$ cat config.mk
export PLATFORM = ihp-sg13g2
export DESIGN_NAME = grid_stream_loader
export DESIGN_NICKNAME = d
export VERILOG_FILES = /design/src/rtl/grid_pkg.sv /design/src/rtl/grid_char_decode.sv /design/src/rtl/grid_stream_loader.sv
export SDC_FILE = /design/constraint.sdc
export NUM_CORES = 1
export LEC_CHECK = 0
export BUFFER_PORTS_ARGS = -buffer_cell sg13g2_buf_2
export CAP_MARGIN = 20
export CORE_ASPECT_RATIO = 0.8
export CORE_MARGIN = 22
export CORE_UTILIZATION = 50
export CTS_BUF_LIST = sg13g2_buf_8
export DETAILED_ROUTE_END_ITERATION = 8
export PLACE_DENSITY = 0.79
export SLEW_MARGIN = 15
export SYNTH_ARGS = -nofsm -noshare
export SYNTH_HDL_FRONTEND = slang
export SYNTH_HIERARCHICAL = 1
export SYNTH_SLANG_ARGS = --single-unit
$ cat constraint.sdc
create_clock -name clk -period 1.6 [get_ports clk]
set_input_delay 0.4 -clock clk [delete_from_list [all_inputs] [get_ports clk]]
set_output_delay 0.4 -clock clk [all_outputs]
set_load 0.005 [all_outputs]
$ cat src/rtl/grid_pkg.sv
// Shared constants and types for the grid stream loader.
// ASCII codes for the puzzle text, the loader state encoding and the
// character classes produced by grid_char_decode.
package grid_pkg;

  localparam logic [7:0] CH_ROLL  = 8'h40;  // '@'
  localparam logic [7:0] CH_EMPTY = 8'h2E;  // '.'
  localparam logic [7:0] CH_LF    = 8'h0A;  // '\n'
  localparam logic [7:0] CH_CR    = 8'h0D;  // '\r'

  typedef enum logic [1:0] {
    LOAD,
    HOLD,
    ERR
  } load_state_t;

  typedef enum logic [2:0] {
    CLS_ROLL,
    CLS_EMPTY,
    CLS_EOL,
    CLS_SKIP,
    CLS_BAD
  } char_cls_t;

endpackage

$ cat src/rtl/grid_char_decode.sv
// Combinational byte classifier for the grid loader.
// A carriage return is classed as CLS_SKIP only when GRID_LOADER_CRLF_EN
// is defined; otherwise it is treated like any other illegal byte.
module grid_char_decode
  import grid_pkg::*;
(
  input  logic [7:0] char_in,
  output char_cls_t  cls
);

  // Map each byte onto the class the loader FSM acts on.
  always_comb begin
    cls = CLS_BAD;
    case (char_in)
      CH_ROLL:  cls = CLS_ROLL;
      CH_EMPTY: cls = CLS_EMPTY;
      CH_LF:    cls = CLS_EOL;
`ifdef GRID_LOADER_CRLF_EN
      CH_CR:    cls = CLS_SKIP;
`endif
      default:  cls = CLS_BAD;
    endcase
  end

endmodule

$ cat src/rtl/grid_stream_loader.sv
// Byte-stream to bit-grid loader. Decodes '@', '.' and '\n' into a
// WIDTH x DEPTH grid, hands it over with a valid/ack handshake and flags
// malformed text with a sticky error. Optional macro: GRID_LOADER_CRLF_EN
// (accept and ignore '\r' so CRLF text loads like LF text).
module grid_stream_loader
  import grid_pkg::*;
#(
  parameter  int WIDTH  = 16,
  parameter  int DEPTH  = 16,
  localparam int GRID_W = WIDTH * DEPTH,
  localparam int CNT_W  = $clog2(WIDTH * DEPTH + 1)
) (
  input  logic              clk,
  input  logic              reset,
  input  logic              in_valid,
  output logic              in_ready,
  input  logic [7:0]        in_data,
  output logic [GRID_W-1:0] grid_out,
  output logic              grid_valid,
  input  logic              grid_ack,
  output logic [CNT_W-1:0]  roll_count,
  output logic              error
);

  localparam int COL_W = $clog2(WIDTH + 1);
  localparam int ROW_W = (DEPTH > 1) ? $clog2(DEPTH) : 1;

  load_state_t        state_q, state_d;
  logic [ROW_W-1:0]   row_q, row_d;
  logic [COL_W-1:0]   col_q, col_d;
  logic [GRID_W-1:0]  grid_q, grid_d;
  logic [CNT_W-1:0]   count_q, count_d;
  logic               in_ready_q, grid_valid_q, error_q;
  logic               set_bit;
  logic               accept;
  logic               row_full;
  char_cls_t          cls;

  grid_char_decode u_decode (
    .char_in (in_data),
    .cls     (cls)
  );

  assign accept   = in_valid && in_ready_q;
  assign row_full = (col_q == COL_W'(WIDTH));

  // Next-state logic: character handling in LOAD, handshake in HOLD;
  // ERR holds everything frozen and simply drains input.
  always_comb begin
    state_d = state_q;
    row_d   = row_q;
    col_d   = col_q;
    count_d = count_q;
    set_bit = 1'b0;
    case (state_q)
      LOAD: begin
        if (accept) begin
          case (cls)
            CLS_ROLL, CLS_EMPTY: begin
              if (row_full) begin
                state_d = ERR;
              end else begin
                col_d   = col_q + COL_W'(1);
                set_bit = (cls == CLS_ROLL);
                if (cls == CLS_ROLL) count_d = count_q + CNT_W'(1);
              end
            end
            CLS_EOL: begin
              if (row_full) begin
                col_d = '0;
                if (row_q == ROW_W'(DEPTH - 1)) state_d = HOLD;
                else                            row_d   = row_q + ROW_W'(1);
              end else if (col_q != '0) begin
                state_d = ERR;
              end
            end
            CLS_SKIP: ;
            default: state_d = ERR;
          endcase
        end
      end
      HOLD: begin
        if (grid_ack) begin
          state_d = LOAD;
          row_d   = '0;
          col_d   = '0;
          count_d = '0;
        end
      end
      ERR:     ;
      default: state_d = ERR;
    endcase
  end

  // Grid image update: set the addressed cell on a roll, clear on hand-off.
  always_comb begin
    grid_d = grid_q;
    if (state_q == HOLD && grid_ack) begin
      grid_d = '0;
    end else if (set_bit) begin
      for (int r = 0; r < DEPTH; r++) begin
        for (int c = 0; c < WIDTH; c++) begin
          if (row_q == ROW_W'(r) && col_q == COL_W'(c)) grid_d[r*WIDTH + c] = 1'b1;
        end
      end
    end
  end

  // State, counters, grid and registered handshake/status outputs.
  always_ff @(posedge clk) begin
    if (reset) begin
      state_q      <= LOAD;
      row_q        <= '0;
      col_q        <= '0;
      grid_q       <= '0;
      count_q      <= '0;
      in_ready_q   <= 1'b1;
      grid_valid_q <= 1'b0;
      error_q      <= 1'b0;
    end else begin
      state_q      <= state_d;
      row_q        <= row_d;
      col_q        <= col_d;
      grid_q       <= grid_d;
      count_q      <= count_d;
      in_ready_q   <= (state_d != HOLD);
      grid_valid_q <= (state_d == HOLD);
      error_q      <= (state_d == ERR);
    end
  end

  assign in_ready   = in_ready_q;
  assign grid_valid = grid_valid_q;
  assign error      = error_q;
  assign grid_out   = grid_q;
  assign roll_count = count_q;

endmodule

# Word-level counts from Yosys, hierarchy flattened
# Cells that the tools add are included.
totals:
  n_memories: 0
  romBits: 0
  output_inout_bits: 268
  wordCells: 875
  mem_bits_rw: 0
  register_bits: 279
  latch_bits: 0
classes:
  n_bitwise: 0
  n_reduce_logical: 525
  add_sub_neg: 3
  eq_ne: 53
  shifts: 0
  multipliers: 0
  n_div: 0
  n_lt_le_gt_ge: 0
  muxes: 31
ops:
  columns: ["cell", "n"]
  rows:
  - ["AND reduction 2 bit", 256]
  - ["logical AND 1 bit", 258]
  - ["two-way mux 9 bit", 5]
  - ["equality test 5 x 4 -> 1 bit, second input constant", 8]
  - ["equality test 4 bit, second input constant", 8]
  - ["equality test 5 x 3 -> 1 bit, second input constant", 4]
  - ["two-way mux 4 bit", 5]
  - ["two-way mux 5 bit", 4]
  - ["one-hot mux 5 bit (2 select lines)", 2]
  - ["one-hot mux 9 bit (2 select lines)", 1]
  - ["AND reduction 6 bit", 3]
  - ["equality test 4 x 3 -> 1 bit, second input constant", 4]
  - ["!= test 2 bit, second input constant", 7]
  - ["two-way mux 2 bit", 6]
  - ["one-hot mux 2 bit (3 select lines)", 2]
  - ["equality test 5 x 2 -> 1 bit, second input constant", 2]
  - ["adder 9 x 1 -> 9 bit, second input constant", 1]
  - ["one-hot mux 3 bit (3 select lines)", 1]
  - ["equality test 4 x 2 -> 1 bit, second input constant", 2]
  - ["equality test 8 x 4 -> 1 bit, second input constant", 1]
  - ["equality test 8 x 6 -> 1 bit, second input constant", 1]
  - ["equality test 8 x 7 -> 1 bit, second input constant", 1]
  - ["one-hot mux 4 bit (2 select lines)", 1]
  - ["equality test 3 x 2 -> 1 bit, second input constant", 2]
  - ["other kinds (19)", 27]

# Logic depth before layout (Yosys ltp)
# Gate-level depths: netlist of run 1.
depth:
  ltp_word: 8
  mapped_depth: 10
  mapped_depth_nobuf: 8

# Modules after synthesis
# The synthesis of run 1 kept the hierarchy.
modules_own_cells:
  columns: ["module", "n_inst", "seq_area_each_um2", "cells_each", "area_per_inst_um2"]
  rows:
  - ["grid_stream_loader", 1, 13569.9, 1187, 21447.9]
  - ["grid_char_decode", 1, 0.0, 11, 105.2]

# Worst setup path after synthesis of run 1
# Ideal clock, no wire load.
synth_path:
  path_kind: "input port to flip-flop"
  startpoint: "input in_data[5]"
  endpoint: "register grid_q[29] (netlist: grid_out[29])"
  path_stages: 10
  arrival_time_ps: 1586
  path_slack_ps: -115
  path_buffers: 2
  path_cell_list: "or2_1 > nor4_1 > o21ai_1 > or3_1 > a21oi_1 > nand2_1 > or4_1 > buf_8 > buf_8 > o21ai_1"
synth_between:
  elab_chain_cells: 8
  word_cells_on_any_way: 12
synth_rtl:
  columns: ["element", "line", "source"]
  rows:
  - ["start: declaration", "grid_stream_loader.sv:17", "input logic [7:0] in_data,"]
  - ["equality test 8 x 4 -> 1 bit, or another cell as far along", "grid_char_decode.sv:14", "case (char_in)"]
  - ["one-hot mux 3 bit (3 select lines) *", "grid_char_decode.sv:14", null]
  - ["named net cls[2]", "grid_stream_loader.sv:37", "char_cls_t cls;"]
  - ["equality test 3 x 1 -> 1 bit / zero test 3 bit (equally long branches)", "grid_stream_loader.sv:58, grid_stream_loader.sv:64", null]
  - ["OR reduction 2 bit / two-way mux 1 bit (equally long branches)", "grid_stream_loader.sv:58, grid_stream_loader.sv:60", null]
  - ["two-way mux 1 bit *", "grid_stream_loader.sv:58", "case (cls)"]
  - ["two-way mux 1 bit *", "grid_stream_loader.sv:57", "if (accept) begin"]
  - ["two-way mux 1 bit *", "grid_stream_loader.sv:55", "case (state_q)"]
  - ["AND reduction 2 bit (no line) *", null, null]
  - ["end signal: assignment", "grid_stream_loader.sv:124", "grid_q <= grid_d;"]
  - ["end: declaration", "grid_stream_loader.sv:31", "logic [GRID_W-1:0] grid_q, grid_d;"]
# The timed path passes the listed nets; every way through them passes the cells marked *.
# A chain may end at the register's enable or synchronous reset.

# Worst setup path after layout of run 1
layout_path:
  startpoint: "input in_data[5]"
  endpoint: "register grid_q[99] (netlist: grid_out[99])"
# The elaborated chain is that of the path after synthesis.

==> results of run 1 <==
worst paths after layout:
path / start / end / slack [ns] / cells past startpoint
setup / recovery: in_data[5] / grid_out[99]$_SDFFE_PP0P_ / 0.006 / 11
hold / removal: grid_out[155]$_SDFFE_PP0P_ / grid_out[155]$_SDFFE_PP0P_ / 0.28 / 2
setup reg to reg: col_q[1]$_SDFFE_PP0P_ / grid_out[123]$_SDFFE_PP0P_ / 0.09 / 7
hold reg to reg: grid_out[155]$_SDFFE_PP0P_ / grid_out[155]$_SDFFE_PP0P_ / 0.28 / 2
cell type report:
type	count	area, sq um
fillers	2005	13700
clock inverters	2	12.7
repair buffers	467	4630
inverters	8	43.5
clock buffers	49	1160
multi-input cells	818	6940
tie cells	277	2010
flip-flops and latches	277	13600
sequential cells by signal, indices dropped and copies added, names as in the netlist:
name	count
error	1
grid_valid	1
grid_out	256
in_ready	1
col_q	5
row_q	4
roll_count	9
through the flow:
step	setup slack (ns)	instance area, sq um
2_1_floorplan	-0.00447	23600
3_3_place_gp	-0.222	26800
3_5_place_dp	-0.291	26800
4_1_cts	0.00520	28000
5_1_grt	-0.0674	28400
6_report	0.00629	28400
repair_timing:
action	CTS	global route
endpoints found under the setup margin	0	110
gates resized for setup	0	37
setup buffers	0	6
per-layer routing:
| metal | wire length, um | part of all wire, % | GRT usage (%) |
|---|---|---|---|
| Metal5 | 0 | 0 | 0 |
| Metal4 | 1570 | 2.9 | 0.306 |
| Metal3 | 24500 | 45 | 17.7 |
| Metal2 | 28500 | 52 | 26.9 |
critical path: stages:
cell     delay, ns
buf_16        0.06
or2_1         0.12
nor4_2        0.09
o21ai_1       0.12
or3_1         0.18
a21oi_2       0.09
nand2_2       0.07
or4_1         0.20
buf_4         0.14
buf_2         0.12
o21ai_1       0.13
synth_stat cells (all sizes together):
cell type | number | area share [%]
a21o | 3 | 0.18
a21oi | 144 | 6.1
a22oi | 4 | 0.20
and2 | 13 | 0.55
and3 | 2 | 0.12
and4 | 4 | 0.27
buf | 94 | 4.9
dfrbpq | 277 | 63
inv | 8 | 0.20
nand2 | 202 | 6.8
nand2b | 14 | 0.59
nand3 | 12 | 0.51
nand3b | 8 | 0.47
nand4 | 12 | 0.61
nor2 | 213 | 7.2
nor2b | 13 | 0.56
nor3 | 11 | 0.53
nor4 | 3 | 0.20
o21ai | 142 | 6.0
or2 | 6 | 0.25
or3 | 2 | 0.12
or4 | 3 | 0.20
tiehi | 1 | 0.034
xor2 | 7 | 0.47
report_power, final:
group / total [mW] / internal, mW / switching [mW]
clock: 4.01 / 2.26 / 1.75
combinational: 0.293 / 0.0709 / 0.222
sequential: 9.37 / 9.36 / 0.00562
total: 13.7 / 11.7 / 1.98
cell families (layout without fill, tap and decap cells):
group	count (synthesis)	after routing	share of synthesized area, %
buffers and inverters	102	526	5.14
DFF	277	277	63.0
and+or+nand+nor	518	518	19.0
AOI/OAI and AO/OA	293	293	12.4
xor gates and xnor gates	7	7	0.471
other	1	277	0.0337
==> out/metrics.cfg, run 1 <==
[drt]
final_antenna_net_count = 0
vias = 10285
wirelength_um = 54500
drt_iter0_markers = 580
drtPass1Iterations = 5
wl_per_cell_um = 28.7
viasPerCell = 5.42
drc = 0

[worst_setup_path]
worstPathArrival_ns = 1.73
crit_type = input port to register
cp-start-kind = input port
required_ns = 1.73
cp_max_fo = 8
end_kind = register

[cts]
hold_buffers = 0
cts_buffers = 44
clock_sinks = 277
cts_tree = done
cts_root_buffer = buf_8
path_clk_slew_ns = 0.03
htree_levels = 3
clk_latency_ns = 0.29
cts_max_path_buffers = 3

[yosys]
syn_inst = 1198
synth-seq-cells = 277
yosys_warnings = 4
netlist_area_sq_um = 21600
ys_types = 31
avgSynthCellArea_sq_um = 18.0
ys_seq_area_share_pct = 63.0

[finish]
finalNonFillerCells = 1898
diodes = 0
final_common_cell = buf_2
layout-drive-gt1-share_pct = 21.5
layout_common_cells = buf_2, dfrbpq_1, tiehi
syn_to_final_growth_pct = 31.6
post-route-util_pct = 67.4
fin_nets = 1905

[timing]
period_needed_ns = 1.59
finalCritPeriodShare_pct = 99.6
finClkSkew_ns = 0.00857
finalHoldViolations = 0
finalSetupTns_ns = 0
rsz0062_at_grt = true
finalSetupViolCount = 0
tightest_slew_ns = 0.392
fmax_ghz = 0.627
timing.hold.ws_ns = 0.279
slew_viol_final = 0
relSlewSlack_pct = 84.4
drv_fanout = 0

[grt]
grt_max_degree = 9
grt_pass1_vias = 10703
overflow = 0
antenna_found_initial = 0
track_usage_pct = 11.0
grt_pass1_wl_um = 79500

[placement]
gp_congestion = 0.596
dp_cells = 1841
io_buffers = 279
dpl.hpwl_um = 43900

[flow_run]
maxCapViolCount = 0

[die]
core_sq_um = 42100
dieWidth_um = 276
start_util_pct = 51.2
dieArea_sq_um = 63400
num_io_pins = 280
core.rowCount = 48
die_height_um = 230
tap_cells = 0

[pwr]
power.density_nw_per_um2 = 482
finalPower_mw = 13.7
peakVddDrop_uv = 10600
p_leak_nw = 1030

[worst_hold_path]
hp-class = register to register

[run_status]
status = complete, no violations

Power figures use the tool's default switching activity.
==> run 2: changes to the inputs <==
--- a/config.mk
+++ b/config.mk
@@ -9,10 +9,10 @@
 export CAP_MARGIN = 20
 export CORE_ASPECT_RATIO = 0.8
 export CORE_MARGIN = 22
-export CORE_UTILIZATION = 50
+export CORE_UTILIZATION = 58
 export CTS_BUF_LIST = sg13g2_buf_8
 export DETAILED_ROUTE_END_ITERATION = 8
-export PLACE_DENSITY = 0.79
+export PLACE_DENSITY = 0.87
 export SLEW_MARGIN = 15
 export SYNTH_ARGS = -nofsm -noshare
 export SYNTH_HDL_FRONTEND = slang
==> constraint.sdc (replaced) <==
create_clock -name clk -period 1.94 [get_ports clk]
set_input_delay 0.485 -clock clk [delete_from_list [all_inputs] [get_ports clk]]
set_output_delay 0.485 -clock clk [all_outputs]
set_load 0.005 [all_outputs]
==> run 2 against run 1 <==
- global-route usage grew 1.5 points
- core utilization is 8.6 points higher
- clock power fell by 17%
- die area fell by 11%
- final area decreased by 2.0%
- sequential power down 18%
- register-to-register slack better by 0.21 ns
- count of clock-buffer cells in the layout rose by 1
- critical path type unchanged
==> out/metrics.cfg, run 2 (synthesis gave the netlist of run 1 again) <==
[run_status]
status = complete, no violations

[cts]
cts_root_buffer = buf_8
cts_setup_buffers = 0  ; unchanged
clk_latency_ns = 0.29  ; about the same
cts_tree = done
path_clk_slew_ns = 0.03  ; about the same
clock_sinks = 277  ; unchanged
htree_levels = 3  ; unchanged
cts_buffers = 44  ; unchanged
hold_buffers = 0  ; unchanged
ctsResizeCount = 0  ; unchanged
cts_max_path_buffers = 3  ; unchanged

[placement]
gp_congestion = 0.599  ; +0.55%
dpl.hpwl_um = 44000  ; +0.12%
place_ws_ns = -0.160  ; +0.131 ns
io_buffers = 279  ; unchanged

[die]
core_sq_um = 36600  ; -13%
num_io_pins = 280  ; unchanged
dieWidth_um = 260  ; -6.0%
core.rowCount = 45  ; -6.3%
die_height_um = 216  ; -5.8%
tap_cells = 0  ; unchanged
dieArea_sq_um = 56200  ; -11%
start_util_pct = 58.9  ; +7.7 points

[timing]
timing.hold.ws_ns = 0.280  ; +0.000860 ns
finClkSkew_ns = 0.0127  ; +0.00414 ns
finalSetupViolCount = 0  ; unchanged
tightest_slew_ns = 0.500  ; +0.108 ns
slew_viol_final = 0  ; unchanged
fmax_ghz = 0.540
period_needed_ns = 1.85
rsz0062_at_grt = false
finalCritPeriodShare_pct = 95.5
finalHoldViolations = 0  ; unchanged
fin_ws_ns = 0.0869  ; +0.0806 ns
drv_fanout = 0  ; unchanged
relSlewSlack_pct = 80.1  ; -4.3 points

[drt]
drc = 0  ; unchanged
final_antenna_net_count = 0  ; unchanged
vias = 10565  ; +2.7%
drtPass1Iterations = 5  ; unchanged
viasPerCell = 5.65  ; +4.3%
wirelength_um = 54600  ; about the same
wl_per_cell_um = 29.2  ; +1.7%
drt_iter0_markers = 606  ; +4.5%

[finish]
final_common_cell = buf_2
nFillCells = 1534  ; -23%
largest_reg_flops = 256  ; unchanged
layout_common_cells = buf_2, dfrbpq_1, tiehi
fin_nets = 1877  ; -1.5%
diodes = 0  ; unchanged
layout-drive-gt1-share_pct = 20.2  ; -1.3 points
syn_to_final_growth_pct = 29.0

[worst_hold_path]
hold_end = grid_out[157]$_SDFFE_PP0P_
hp-class = register to register
hp-start = grid_out[157]$_SDFFE_PP0P_
hold_path_depth = 2  ; unchanged

[worst_setup_path]
timing.rr.end = grid_out[78]$_SDFFE_PP0P_
required_ns = 2.08  ; +0.35 ns
worstPathArrival_ns = 2.00  ; +0.27 ns
r2r_cells = 8  ; +1
reg2reg_slack_ns = 0.30  ; +0.21 ns
cp_max_fo = 6  ; -2
end_kind = register
crit-reg2reg-launch = col_q[0]$_SDFFE_PP0P_
cp-start-kind = input port
crit_type = input port to register

[grt]
antenna_found_initial = 0  ; unchanged
overflow = 0  ; unchanged
grt_pass1_vias = 10691  ; -0.11%
grt_max_degree = 9  ; unchanged
grt_pass1_wl_um = 80800  ; +1.7%
track_usage_pct = 12.5  ; +1.5 points

[pwr]
power.density_nw_per_um2 = 406  ; -16%
peakVddDrop_uv = 9700  ; -8.5%
p_leak_nw = 731  ; -29%

[flow_run]
maxCapViolCount = 0  ; unchanged

-- run 2: report_power, final --
group	total [mW]	internal, mW	switching [mW]
Combinational	0.231	0.0480	0.182
Sequential	7.73	7.72	0.00375
Clock	3.32	1.90	1.42
Total	11.3	9.67	1.61
-- run 2: worst max path at each step --
stage | startpoint | end
CTS | in_data[5] | grid_out[78]$_SDFFE_PP0P_
detailed placement | in_data[5] | grid_out[111]$_SDFFE_PP0P_
global route | in_data[5] | grid_out[111]$_SDFFE_PP0P_
finish | in_data[5] | grid_out[78]$_SDFFE_PP0P_
floorplan | in_data[5] | grid_out[29]$_SDFFE_PP0P_
global placement | in_data[5] | grid_out[68]$_SDFFE_PP0P_
-- run 2: final cells by class --
cell class | count | area [sq um] | share of cell area, %
sequential | 277 | 13600 | 48.8
multi-input combinational | 818 | 6870 | 24.7
timing repair buffer | 439 | 4130 | 14.8
tie | 277 | 2010 | 7.23
clock buffer | 50 | 1180 | 4.24
inverter | 8 | 43.5 | 0.157
-- run 2: worst max-delay path, cell delays in order --
cell and delay, ns:
buf_2 0.06, or2_1 0.12, nor4_1 0.13, o21ai_1 0.13
or3_1 0.17, a21oi_1 0.12, nand2_1 0.12, or4_1 0.31
buf_2 0.15, buf_4 0.10, o21ai_1 0.10
-- run 2: per-layer routing --
layer / vias to the layer above / GRT usage (%) / wire (um)
Metal2: 4924 / 30.5 / 27800
Metal4: 2 / 0.569 / 2250
Metal5: - / 0 / 13
Metal1: 5273 / - / -
Metal3: 366 / 20.0 / 24500
-- run 2: metrics by stage --
step / instance area, sq um / power (mW) / utilization [%] / setup TNS, ns / cells
6_report: 27800 / 11.3 / 76.0 / 0 / 1869
3_3_place_gp: 26600 / 8.01 / 72.8 / -7.92 / 1819
4_1_cts: 27800 / 11.3 / 76.0 / 0 / 1869
3_5_place_dp: 26600 / 8.02 / 72.8 / -17.18 / 1819
2_1_floorplan: 23600 / 7.96 / - / 0 / 1474
5_1_grt: 27800 / 11.5 / 76.0 / 0 / 1869
